==> src/rtl/i2s_pkg.sv <==
// Shared defaults, lrck polarity and slot helper for the I2S master and its clock generator.
package i2s_pkg;

  localparam int DEF_DW       = 24;
  localparam int DEF_SLOTS    = 32;
  localparam int DEF_MSB_SLOT = 8;
  localparam int DEF_BCLK_DIV = 8;

  localparam logic LEFT = 1'b1;

  // Slot position inside the current half-frame.
  function automatic int slot_of(input int bit_cnt, input int slots);
    return bit_cnt % slots;
  endfunction

endpackage

==> src/rtl/i2s_clkgen.sv <==
// Bit/word clock generator: divides AMSCK into bclk, tracks the frame bit counter and lrck.
module i2s_clkgen
  import i2s_pkg::*;
#(
  parameter int SLOTS    = DEF_SLOTS,
  parameter int BCLK_DIV = DEF_BCLK_DIV,
  localparam int DIVW    = (BCLK_DIV > 1) ? $clog2(BCLK_DIV) : 1,
  localparam int BW      = $clog2(2 * SLOTS)
) (
  input  logic          clk_i,
  input  logic          rst_i,
  output logic          bclk_o,
  output logic          lrck_o,
  output logic          rise_o,
  output logic          fall_o,
  output logic [BW-1:0] bit_cnt_o,
  output logic [BW-1:0] bit_nxt_o
);

  logic [DIVW-1:0] div_q, div_d;
  logic            bclk_q, bclk_d;
  logic            lrck_q, lrck_d;
  logic [BW-1:0]   bit_q, bit_d;
  logic [BW-1:0]   bit_nxt_s;
  logic            wrap_s;

  assign wrap_s    = (div_q == DIVW'(BCLK_DIV - 1));
  assign bit_nxt_s = (bit_q == BW'(2 * SLOTS - 1)) ? '0 : bit_q + 1'b1;

  // Divider, bclk toggle and fall-time advance of the frame counter.
  always_comb begin
    div_d  = div_q;
    bclk_d = bclk_q;
    bit_d  = bit_q;
    lrck_d = lrck_q;
    if (wrap_s) begin
      div_d  = '0;
      bclk_d = ~bclk_q;
    end else begin
      div_d  = div_q + 1'b1;
      bclk_d = bclk_q;
    end
    if (wrap_s && bclk_q) begin
      bit_d  = bit_nxt_s;
      lrck_d = (int'(bit_nxt_s) < SLOTS) ? LEFT : ~LEFT;
    end else begin
      bit_d  = bit_q;
      lrck_d = lrck_q;
    end
  end

  // Clock-generator state registers.
  always_ff @(posedge clk_i or posedge rst_i) begin
    if (rst_i) begin
      div_q  <= '0;
      bclk_q <= 1'b0;
      lrck_q <= 1'b0;
      bit_q  <= BW'(2 * SLOTS - 1);
    end else begin
      div_q  <= div_d;
      bclk_q <= bclk_d;
      lrck_q <= lrck_d;
      bit_q  <= bit_d;
    end
  end

  assign bclk_o    = bclk_q;
  assign lrck_o    = lrck_q;
  assign rise_o    = wrap_s & ~bclk_q;
  assign fall_o    = wrap_s & bclk_q;
  assign bit_cnt_o = bit_q;
  assign bit_nxt_o = bit_nxt_s;

endmodule

==> src/rtl/i2s_master.sv <==
// Codec-side I2S master: generates bclk/lrck, serializes held L/R pairs onto sdout and
// deserializes sdin into parallel words with per-channel valid pulses.
module i2s_master
  import i2s_pkg::*;
#(
  parameter int BCLK_DIV = DEF_BCLK_DIV,
  parameter int SLOTS    = DEF_SLOTS,
  parameter int DW       = DEF_DW,
  parameter int MSB_SLOT = DEF_MSB_SLOT,
  localparam int BW      = $clog2(2 * SLOTS)
) (
  input  logic          AMSCK,
  input  logic          rst,
  input  logic [DW-1:0] tx_l,
  input  logic [DW-1:0] tx_r,
  input  logic          tx_wr,
  output logic          tx_req,
  output logic          underrun,
  output logic          bclk,
  output logic          lrck,
  output logic          sdout,
  input  logic          sdin,
  output logic [DW-1:0] rx_data,
  output logic          rx_valid_l,
  output logic          rx_valid_r
);

  logic          rise_s, fall_s, lrck_s;
  logic [BW-1:0] bit_cnt_s, bit_nxt_s;
  int            slot_cur_s, slot_nxt_s;
  logic          load_l_s, load_r_s;
  logic [DW-1:0] sh_src_s;

  logic [DW-1:0] hold_l_q, hold_l_d, hold_r_q, hold_r_d;
  logic          hold_full_q, hold_full_d;
  logic [DW-1:0] stg_r_q, stg_r_d;
  logic [DW-1:0] tx_sh_q, tx_sh_d;
  logic          sdout_q, sdout_d;
  logic          tx_req_q, tx_req_d;
  logic          under_q, under_d;
  logic          sdin_q;
  logic          armed_q, armed_d;
  logic [DW-1:0] rx_sh_q, rx_sh_d;
  logic [DW-1:0] rx_data_q, rx_data_d;
  logic          rx_vl_q, rx_vl_d, rx_vr_q, rx_vr_d;

  i2s_clkgen #(
    .SLOTS    (SLOTS),
    .BCLK_DIV (BCLK_DIV)
  ) u_clkgen (
    .clk_i     (AMSCK),
    .rst_i     (rst),
    .bclk_o    (bclk),
    .lrck_o    (lrck_s),
    .rise_o    (rise_s),
    .fall_o    (fall_s),
    .bit_cnt_o (bit_cnt_s),
    .bit_nxt_o (bit_nxt_s)
  );

  assign slot_cur_s = slot_of(int'(bit_cnt_s), SLOTS);
  assign slot_nxt_s = slot_of(int'(bit_nxt_s), SLOTS);
  assign load_l_s   = fall_s && (bit_nxt_s == '0);
  assign load_r_s   = fall_s && (int'(bit_nxt_s) == SLOTS);

  // Holding registers, shift-register loads and serial output on bclk falls.
  always_comb begin
    hold_l_d    = hold_l_q;
    hold_r_d    = hold_r_q;
    hold_full_d = hold_full_q;
    stg_r_d     = stg_r_q;
    tx_sh_d     = tx_sh_q;
    sdout_d     = sdout_q;
    tx_req_d    = 1'b0;
    under_d     = under_q;
    sh_src_s    = tx_sh_q;

    if (load_l_s) begin
      sh_src_s = hold_l_q;
      stg_r_d  = hold_r_q;
      tx_req_d = 1'b1;
      under_d  = under_q | ~hold_full_q;
    end else if (load_r_s) begin
      sh_src_s = stg_r_q;
    end else begin
      sh_src_s = tx_sh_q;
    end

    if (fall_s && (slot_nxt_s >= MSB_SLOT)) begin
      sdout_d = sh_src_s[DW-1];
      tx_sh_d = sh_src_s << 1;
    end else if (fall_s) begin
      sdout_d = 1'b0;
      tx_sh_d = sh_src_s;
    end else begin
      sdout_d = sdout_q;
      tx_sh_d = tx_sh_q;
    end

    // A write landing on a load cycle survives: the load already took the old pair.
    if (tx_wr) begin
      hold_l_d    = tx_l;
      hold_r_d    = tx_r;
      hold_full_d = 1'b1;
    end else begin
      hold_l_d    = hold_l_q;
      hold_r_d    = hold_r_q;
      hold_full_d = hold_full_q & ~load_l_s;
    end
  end

  // Receive shifter; the rise before the first fall after reset belongs to no frame.
  always_comb begin
    rx_sh_d   = rx_sh_q;
    rx_data_d = rx_data_q;
    rx_vl_d   = 1'b0;
    rx_vr_d   = 1'b0;
    armed_d   = armed_q | fall_s;
    if (rise_s && armed_q && (slot_cur_s >= MSB_SLOT)) begin
      rx_sh_d = {rx_sh_q[DW-2:0], sdin_q};
      if (slot_cur_s == SLOTS - 1) begin
        rx_data_d = {rx_sh_q[DW-2:0], sdin_q};
        rx_vl_d   = (lrck_s == LEFT);
        rx_vr_d   = (lrck_s != LEFT);
      end else begin
        rx_data_d = rx_data_q;
      end
    end else begin
      rx_sh_d = rx_sh_q;
    end
  end

  // Datapath state registers.
  always_ff @(posedge AMSCK or posedge rst) begin
    if (rst) begin
      hold_l_q    <= '0;
      hold_r_q    <= '0;
      hold_full_q <= 1'b0;
      stg_r_q     <= '0;
      tx_sh_q     <= '0;
      sdout_q     <= 1'b0;
      tx_req_q    <= 1'b0;
      under_q     <= 1'b0;
      sdin_q      <= 1'b0;
      armed_q     <= 1'b0;
      rx_sh_q     <= '0;
      rx_data_q   <= '0;
      rx_vl_q     <= 1'b0;
      rx_vr_q     <= 1'b0;
    end else begin
      hold_l_q    <= hold_l_d;
      hold_r_q    <= hold_r_d;
      hold_full_q <= hold_full_d;
      stg_r_q     <= stg_r_d;
      tx_sh_q     <= tx_sh_d;
      sdout_q     <= sdout_d;
      tx_req_q    <= tx_req_d;
      under_q     <= under_d;
      sdin_q      <= sdin;
      armed_q     <= armed_d;
      rx_sh_q     <= rx_sh_d;
      rx_data_q   <= rx_data_d;
      rx_vl_q     <= rx_vl_d;
      rx_vr_q     <= rx_vr_d;
    end
  end

  assign lrck       = lrck_s;
  assign sdout      = sdout_q;
  assign tx_req     = tx_req_q;
  assign underrun   = under_q;
  assign rx_data    = rx_data_q;
  assign rx_valid_l = rx_vl_q;
  assign rx_valid_r = rx_vr_q;

endmodule

==> config.mk <==
export PLATFORM = ihp-sg13g2
export DESIGN_NAME = i2s_master
export DESIGN_NICKNAME = d
export VERILOG_FILES = /design/src/rtl/i2s_pkg.sv /design/src/rtl/i2s_clkgen.sv /design/src/rtl/i2s_master.sv
export SDC_FILE = /design/constraint.sdc
export NUM_CORES = 1
export LEC_CHECK = 0
export ABC_AREA = 1
export BUFFER_PORTS_ARGS = -buffer_cell sg13g2_buf_2
export CAP_MARGIN = 20
export CORE_MARGIN = 20
export CORE_UTILIZATION = 35
export CTS_CLUSTER_SIZE = 7
export DETAILED_ROUTE_END_ITERATION = 8
export SYNTH_ARGS = -nofsm -noshare
export SYNTH_HDL_FRONTEND = slang
export SYNTH_HIERARCHICAL = 1
export SYNTH_SLANG_ARGS = --single-unit
==> constraint.sdc <==
create_clock -name AMSCK -period 6.21 [get_ports AMSCK]
set_input_delay 0.3105 -clock AMSCK [delete_from_list [all_inputs] [get_ports AMSCK]]
set_output_delay 0.3105 -clock AMSCK [all_outputs]
set_load 0.01 [all_outputs]
==> results of run 1 <==
==> kinds of logic (layout without fill, tap and decap cells) <==
| family | after synthesis | in the layout | synth area share |
|---|---|---|---|
| XOR/XNOR | 7 | 7 | 0.00763 |
| flip-flops | 162 | 162 | 0.596 |
| buffers and inverters | 130 | 302 | 0.0898 |
| multiplexers | 25 | 25 | 0.0341 |
| AND/OR/NAND/NOR | 319 | 319 | 0.200 |
| AO/OA/AOI/OAI | 103 | 103 | 0.0721 |
==> state kept, by name (all words and copies together) (netlist names), 3 cells and up <==
| register | flops |
|---|---|
| tx_sh_q | 24 |
| rx_sh_q | 23 |
| hold_r_q | 24 |
| rx_data | 24 |
| hold_l_q | 24 |
| u_clkgen/div_q | 3 |
| stg_r_q | 24 |
| u_clkgen/bit_cnt_o | 6 |
==> report_power, final <==
part | internal, uW | total, uW | switching [uW]
Combinational | 41.3 | 90.7 | 49.3
Sequential | 1460 | 1470 | 12.7
Clock | 764 | 1100 | 336
==> worst paths after layout <==
kind                                       startpoint                 to  slack (ns)
worst max register to register  u_clkgen/bit_cnt_o[0]         stg_r_q[3]        4.06
min in group asynchronous                         rst  u_clkgen/div_q[0]        0.22
max in group asynchronous                         rst         stg_r_q[2]        4.94
worst min-delay path                         tx_l[15]       hold_l_q[15]        0.11
worst max-delay path            u_clkgen/bit_cnt_o[0]         stg_r_q[3]        4.06
worst min register to register            hold_full_q           underrun        0.28
==> layout make-up <==
| class | count | area, um^2 |
|---|---|---|
| flip-flops and latches | 162 | 7940 |
| repair buffers | 164 | 1350 |
| inverters | 87 | 483 |
| multi-input cells | 454 | 4180 |
| clock inverters | 2 | 10.9 |
| clock buffers | 49 | 1500 |
| fillers | 2226 | 21400 |
==> placed cells by master, fill, tap and decap left out <==
cell type | Yosys | layout
a21o_1 | 1 | 1
a21oi_1 | 1 | 1
a21oi_2 | 4 | 4
and3_1 | 1 | 1
buf_1 | 6 | 81
buf_16 | 5 | 16
buf_2 | 19 | 82
buf_8 | 9 | 33
dfrbpq_1 | 162 | 162
dlygate4sd3_1 | 0 | 1
inv_1 | 84 | 86
inv_2 | 2 | 2
inv_4 | 1 | 1
mux2_1 | 25 | 25
nand2_1 | 154 | 154
nand2_2 | 45 | 45
nand2b_1 | 1 | 1
nand3_1 | 52 | 52
nand3b_1 | 1 | 1
nand4_1 | 2 | 2
nor2_1 | 30 | 30
nor2_2 | 4 | 4
nor2b_1 | 3 | 3
nor2b_2 | 2 | 2
nor3_1 | 24 | 24
o21ai_1 | 97 | 97
xnor2_1 | 5 | 5
xor2_1 | 2 | 2
==> routing by layer <==
layer / wire length, um / up-vias / track usage
Metal4: 315 / 3 / 0.000476
Metal3: 9530 / 47 / 0.0877
Metal1: - / 2852 / -
Metal5: 45 / - / 0
Metal2: 11900 / 2167 / 0.130
==> timing repair <==
action	4_1_cts	5_1_grt
setup buffers	0	0
hold endpoints to repair	0	1
hold buffers	0	1
==> critical path: stages (launching register included) <==
cell and delay [ns]:
dfrbpq_1 0.21, nor2_2 0.12, nand2_2 0.08, nor2_1 0.10, xnor2_1 0.17, nor3_1 0.16
nor2b_2 0.20, buf_1 0.18, buf_1 0.16, buf_1 0.16, buf_1 0.17, buf_1 0.18
nand2_1 0.08, o21ai_1 0.04
==> per-stage QoR <==
stage               hold slack, ns   util
finish                       0.106  0.420
floorplan                    0.257      -
detailed placement           0.275  0.378
global placement             0.272  0.378
CTS                        0.00655  0.419
global route                0.0732  0.420
==> impl_results.md, run 1 <==
- Latest clock arrival within the worst-skew pair: 0.37 ns
- Setup WS pre-CTS: 4.09 ns
- Setup CP Type: flop to flop
- Fin worst setup slack: 4.06 ns
- Post-Layout Inst Area: 15500 um^2
- Share of the synthesized area in the top cell type: 0.596
- Core Region: 36800 um^2
- Nets: 970
- Synthesized flop and latch total: 162
- Leak: 1.43 uW
- Resized cells post-CTS: 0
- CP Capture Type: flop
- CTS max path bufs: 3
- Worst slew pin tran: 0.424 ns
- Row cnt: 50
- H-tree level count: 5
- TritonCTS Buffers: 49
- Syn nets: 798
- Initial antenna violation count: 0
- Routed wire length per instance: 23.7 um
- Clock transition at the registers of the reported paths: 0.03 ns
- Remaining DRCs: 0
- Placed cells: 866
- DR pass1 iterations: 4
- Max Slew Vio Count: 0
- Skew final: 0.0130 ns
- Num ports: 83
- P per Cell Area: 172 nW/um^2
- Worst VDD drop: 5.09 mV
- Ranking of synthesized cells by area: dfrbpq_1, nand2_1, o21ai_1, nand2_2, nand3_1
- Max Clk Rate: 466 MHz
- Total wire length: 21.8 mm
- Global-route wire length before repair: 34.1 mm
- Final Non-Filler Cells: 918
- Antenna diodes: 0
- Post-layout minimum cycle time: 2.15 ns
- GRT Overall Usage: 0.0535
- Top post-synthesis cells by count: dfrbpq_1, nand2_1, o21ai_1
- Worst R2R Path Depth: 13
- DIE AREA: 55200 um^2
- Max-fanout violation count: 1
- CTS tree: done
- Vias in the first global route: 5340
- Tapcell count: 0
- Synth Flop Type: dfrbpq_1
- YS warnings: 4
- Max transition margin: 0.831
- Drt initial violations: 168
- Synth cell types: 28
- Final GP Congestion: 0.514
- Die height: 235 um
- Via-to-Cell Ratio: 5.52
- Sequential share of the synthesized area: 0.596
- Worst hold path class: input port to flop
- Final setup vio count: 0
- Max_cap viols: 0
- Setup TNS: 0 ns
- Initial Util: 0.361
- RSZ-0062 raised after global routing: false
- Critical path required time: 6.45 ns
- Post-synthesis cell area: 13300 um^2
- Cells after Synth: 746
- Worst-path maximum fanout: 8
- CP Launch Type: flop
- Total design power: 2660 uW
- Largest net degree at the start of global routing: 17
- Cell Area, Placed: 13900 um^2
- Vias: 5069
- HPWL Detailed: 16.6 mm
- Area leader, netlist: dfrbpq_1
- Buffers on Ports: 82
- Ratio of cells with drive above 1 in the final layout: 0.206
- Remaining antenna violation count: 0
- Total gr overflow: 0
- Syn avg cell area: 17.8 um^2
- Failing checks: fanout limit
- Worst Path Arrival: 2.39 ns
- Worst Hold Depth: 3
- Top-count cell post-synth: dfrbpq_1
- Clock sink total: 162
- Fin crit share: 0.346
- Status: finished, violations left
- Root buffer cell: buf_8
- Area growth syn-to-layout: 16.1%
- Final Hold Fails: 0
- Die W: 235 um
Note: power is estimated with default switching activity, not from simulation.
==> run 2, diff against run 1 <==
==> constraint.sdc (replaced) <==
create_clock -name AMSCK -period 2.19 [get_ports AMSCK]
set_input_delay 0.1095 -clock AMSCK [delete_from_list [all_inputs] [get_ports AMSCK]]
set_output_delay 0.1095 -clock AMSCK [all_outputs]
set_load 0.01 [all_outputs]
==> run 2 against run 1 <==
  * The flow still finishes with violations (fanout limit)
  * Via count rose by 3.0%
  * Final area is 5.5% higher
  * Hold slack worse by 0.085 ns
  * Clock power increased to 2.8 times the previous value
  * Sequential power rose to 2.8 times the previous value
  * Total power increased to 2.9 times the previous value
  * Critical endpoint is now stg_r_q[7]
  * Largest cell class unchanged
==> impl_results.md, run 2 (synthesis results as in run 1) <==
- Skew final: 0.0115 ns
- CTS max path bufs: 3
- Vias: 5223
- Failing checks: fanout limit
- Max-fanout violation count: 1
- Commonest non-fill, non-tap cells in the layout: dfrbpq_1, nand2_1, o21ai_1
- Via-to-Cell Ratio: 5.38
- RSZ-0062 raised after global routing: false
- Global-route wire length before repair: 35.1 mm
- Area growth syn-to-layout: 22.5%
- Antenna diodes: 0
- P per Cell Area: 466 nW/um^2
- Final Hold Fails: 0
- Resized cells post-CTS: 0
- CTS tree: done
- Die W: 235 um
- Setup CP Type: flop to flop
- Clock transition at the registers of the reported paths: 0.03 ns
- Initial antenna violation count: 0
- Total gr overflow: 0
- DR pass1 iterations: 4
- Final GP Congestion: 0.510
- Core Region: 36800 um^2
- Worst Path Arrival: 2.00 ns
- Buffers on Ports: 82
- Row cnt: 50
- Max transition margin: 0.874
- Remaining antenna violation count: 0
- WL Metal3: 9.68 mm
- Vias in the first global route: 5589
- Drt initial violations: 163
- TritonCTS Buffers: 49
- Remaining DRCs: 0
- Clock sink total: 162
- Die height: 235 um
- Largest net degree at the start of global routing: 17
- H-tree level count: 5
- Critical Path, Cell by Cell: nor2_2 > nand2_2 > nor2_1 > xnor2_1 > nor3_1 > nor2b_2 > buf_2 > buf_1 > buf_1 > nand2_1 > o21ai_1
- Filler cells: 2175
- HPWL Detailed: 16.4 mm
- Worst hold path class: input port to asynchronous set/reset pin
- Total wire length: 22.1 mm
- Crit-path most repeated cell: buf_1
- Metal4 WL: 406 um
- Nets: 1023
- WL Metal2: 12.0 mm
- Tapcell count: 0
- Worst-path maximum fanout: 8
- Fin crit share: 0.807
- Setup TNS: 0 ns
- Family with the most delay on the worst path: simple AND/OR/NAND/NOR gates
- Initial Util: 0.361
- Worst slew pin tran: 0.317 ns
- CP Launch Type: flop
- Max incr delay on CP: 0.21 ns
- Total design power: 7600 uW
- Num ports: 83
- Commonest non-fill, non-tap cell in the layout: dfrbpq_1
- Worst VDD drop: 7.47 mV
- Final setup vio count: 0
- Status: finished, violations left
- Leak: 1.40 uW
- DIE AREA: 55200 um^2
- Slowest CP cell: dfrbpq_1
- GRT Overall Usage: 0.0541
- Ratio of cells with drive above 1 in the final layout: 0.199
- Critical path buffer and inverter count: 3
- Root buffer cell: buf_8
- CP Capture Type: flop
- Max_cap viols: 0
- Max Slew Vio Count: 0
- Critical path required time: 2.42 ns
- Max Clk Rate: 566 MHz
- Post-layout minimum cycle time: 1.77 ns
- Latest clock arrival within the worst-skew pair: 0.37 ns
- Routed wire length per instance: 22.7 um
==> run 2: cell type report <==
class	instances	area (um^2)	share of cell area
inverters	87	484	0.0297
flip-flops and latches	162	7940	0.487
multi-input cells	454	4180	0.256
clock buffers	49	1500	0.0922
clock inverters	2	10.9	0.000667
repair buffers	217	2190	0.134
==> run 2: path summary, 6_finish.rpt <==
check                      slack [ns]                 to  cells past startpoint                  start
max                              0.42         stg_r_q[7]                     11  u_clkgen/bit_cnt_o[0]
min                              0.02  u_clkgen/div_q[0]                      2                    rst
max reg2reg                      0.42         stg_r_q[7]                     11  u_clkgen/bit_cnt_o[0]
min reg2reg                      0.28        rx_data[21]                      2            rx_data[21]
max in group asynchronous        1.46       hold_l_q[20]                      5                    rst
min in group AMSCK               0.12        hold_full_q                      3                  tx_wr
==> run 2: worst register-to-register path, delay by kind of cell (launching register included) <==
kind / cells / stage delay [ns]
flops: 1 / 0.21
xor+xnor: 1 / 0.18
buf+inv: 3 / 0.50
simple gates: 6 / 0.69
compound gates: 1 / 0.05
==> run 2: stage by stage <==
stage	cell area [um^2]	hold slack, ns	utilization	setup slack (ns)	cells
4_1_cts	16300	0.0155	0.443	0.438	971
5_1_grt	16300	0.00364	0.443	0.238	971
3_3_place_gp	14000	0.210	0.379	0.519	869
6_report	16300	0.0213	0.443	0.422	971
2_1_floorplan	13300	0.142	-	0.560	746
3_5_place_dp	14000	0.203	0.379	0.463	869
==> run 2: metal layers <==
metal / GRT usage / part of all wire / up-vias
Metal1: - / - / 2962
Metal5: 0 / 0 / -
Metal4: 0.000635 / 0.018 / 0
Metal2: 0.134 / 0.54 / 2218
Metal3: 0.0870 / 0.44 / 43
==> run 2: what timing repair did <==
| action | CTS | global route |
|---|---|---|
| setup buffers | 0 | 0 |
| endpoints found under the hold margin | 49 | 0 |
| setup endpoints to repair | 0 | 0 |
| hold buffers | 51 | 0 |
==> run 2: power by group <==
group,switching (uW),internal (uW)
clock,951,2170
sequential,36.7,4130
combinational,148,167
total,1140,6470
==> run 3, diff against run 2 <==
==> constraint.sdc (replaced) <==
create_clock -name AMSCK -period 1.5 [get_ports AMSCK]
set_input_delay 0.075 -clock AMSCK [delete_from_list [all_inputs] [get_ports AMSCK]]
set_output_delay 0.075 -clock AMSCK [all_outputs]
set_load 0.01 [all_outputs]
==> run 3 against run 2 <==
  * The flow still finishes with violations (fanout limit)
  * First-iteration DRC count is 7.4% higher
  * Hold slack got worse by 0.0079 ns
  * Final area is 3.5% higher
  * Routed wire length up 1.8%
  * Die area unchanged
  * Clock skew shrank 0.0061 ns
  * Clock-buffer cell count did not move
  * Core utilization rose by 1.5 points
  * Sequential share of layout area decreased by 1.6 points
  * Largest cell class unchanged
  * Clock power up 46%
  * Global-route usage barely moved
  * Fmax increased by 23%
==> impl_results.md, run 3 (synthesis results as in run 1) <==
- CTS tree: done
- Worst hold path class: input port to asynchronous set/reset pin
- Worst VDD drop: 13.8 mV
- Root buffer cell: buf_8
- Initial Util: 0.361
- Latest clock arrival within the worst-skew pair: 0.37 ns
- TritonCTS Buffers: 49
- DIE AREA: 55200 um^2
- Area growth syn-to-layout: 26.8%
- CP Launch Type: flop
- Slowest CP cell: dfrbpq_2
- CP Capture Type: flop
- Tapcell count: 0
- Filler cells: 2144
- WL Metal2: 12.5 mm
- Global-route wire length before repair: 34.7 mm
- Die W: 235 um
- Critical Path, Cell by Cell: nor2_2 > nand2_2 > nor2_2 > xnor2_1 > buf_2 > inv_2 > nand3_1 > buf_4 > buf_4 > nor3_1 > nor2_1 > nand2_2 > nand3_1 > nand2_1
- Die height: 235 um
- Remaining DRCs: 0
- Fin worst setup slack: 0.0588 ns
- Max Clk Rate: 694 MHz
- Commonest non-fill, non-tap cell in the layout: dfrbpq_1
- Buffers on Ports: 82
- Num ports: 83
- Failing checks: fanout limit
- Core Region: 36800 um^2
- Antenna diodes: 0
- Routed wire length per instance: 22.4 um
- Vias: 5329
- RSZ-0062 raised after global routing: true
- Initial antenna violation count: 0
- Skew final: 0.00540 ns
- Row cnt: 50
- Final setup vio count: 0
- Max transition margin: 0.910
- Largest net degree at the start of global routing: 17
- H-tree level count: 5
- Critical path required time: 1.75 ns
- Vias in the first global route: 5631
- Clock transition at the registers of the reported paths: 0.03 ns
- Max_cap viols: 0
- CTS max path bufs: 3
- Ratio of cells with drive above 1 in the final layout: 0.244
- DR pass1 iterations: 4
- Max-fanout violation count: 1
- WL Metal3: 9.64 mm
- Nets: 1053
- P per Cell Area: 658 nW/um^2
- HPWL Detailed: 16.7 mm
- Setup CP Type: flop to flop
- Final Hold Fails: 0
- Final core occ: 0.458
- Setup WS pre-CTS: -0.000620 ns
- Metal4 WL: 336 um
- Leak: 1.37 uW
- Total wire length: 22.5 mm
- Reg2reg start: u_clkgen/bit_cnt_o[1]
- Critical path launch point: u_clkgen/bit_cnt_o[1]
- Fin crit share: 0.961
- Max incr delay on CP: 0.18 ns
- Total gr overflow: 0
- Worst slew pin tran: 0.227 ns
- Worst R2R Path Depth: 14
- Clock sink total: 162
- Via-to-Cell Ratio: 5.32
- Total design power: 11100 uW
- Max Slew Vio Count: 0
- Drt initial violations: 175
- Final GP Congestion: 0.513
- Remaining antenna violation count: 0
- Worst Path Arrival: 1.69 ns
- Commonest non-fill, non-tap cells in the layout: dfrbpq_1, nand2_1, o21ai_1
- Post-layout minimum cycle time: 1.44 ns
- Worst-path maximum fanout: 6
- Status: finished, violations left
- GRT Overall Usage: 0.0541
## run 3: changes by cell type in the layout (fill, tap and decap cells not counted), moves of 3 or more
cell | before | now
buf_1 | 81 | 85
buf_2 | 85 | 96
buf_4 | 0 | 5
buf_8 | 33 | 45
nand2_1 | 154 | 151
nand2_2 | 45 | 48
nor2_1 | 30 | 22
nor2_2 | 4 | 12
nor3_1 | 24 | 15
nor3_2 | 0 | 9
## run 3: stage by stage
stage,hold WS (ns),cell area [um^2],setup TNS (ns),cells
floorplan,0.107,13300,0,746
global placement,0.175,14300,0,894
detailed placement,0.176,14300,-0.000620,894
CTS,0.00137,16600,0,994
global route,0.00719,16900,-0.601,1001
finish,0.0134,16900,0,1001
## run 3: worst max-delay path, delay by kind of cell (launching register included)
| kind | cells | cell delay, ns |
|---|---|---|
| XOR/XNOR | 1 | 0.15 |
| buffers and inverters | 4 | 0.38 |
| flip-flops | 1 | 0.18 |
| AND/OR/NAND/NOR | 9 | 0.61 |
## run 3: metal layers
metal	part of all wire	GRT usage	vias up
Metal4	0.015	0	0
Metal3	0.43	0.0864	47
Metal5	0	0	-
Metal2	0.56	0.135	2260
Metal1	-	-	3022
## run 3: repair_timing
item                                   in CTS  in global routing
pin swaps                                   1                 11
gates cloned                                0                  0
gates resized for setup                     1                 43
setup buffers                               0                  7
setup endpoints to repair                  15                 46
endpoints found under the hold margin      49                  0
hold buffers                               49                  0
## run 3: path summary, 6_finish.rpt
check                      slack [ns]                 to
setup / recovery                 0.06        tx_sh_q[12]
hold / removal                   0.01  u_clkgen/div_q[0]
setup reg to reg                 0.06        tx_sh_q[12]
hold reg to reg                  0.27           underrun
max in group asynchronous        1.03        hold_r_q[1]
min in group AMSCK               0.04       hold_l_q[10]
## run 3: area by class of cell
type	count	area (um^2)	area share
Multi-Input combinational cell	454	4290	0.254
Sequential cell	162	7940	0.470
Timing Repair Buffer	247	2640	0.157
Inverter	87	492	0.0291
Clock inverter	2	10.9	0.000645
Clock buffer	49	1500	0.0891
## run 3: power breakdown
group	internal (uW)	switching, uW	total, uW
sequential	6030	53.7	6090
combinational	242	219	462
clock	3160	1380	4550
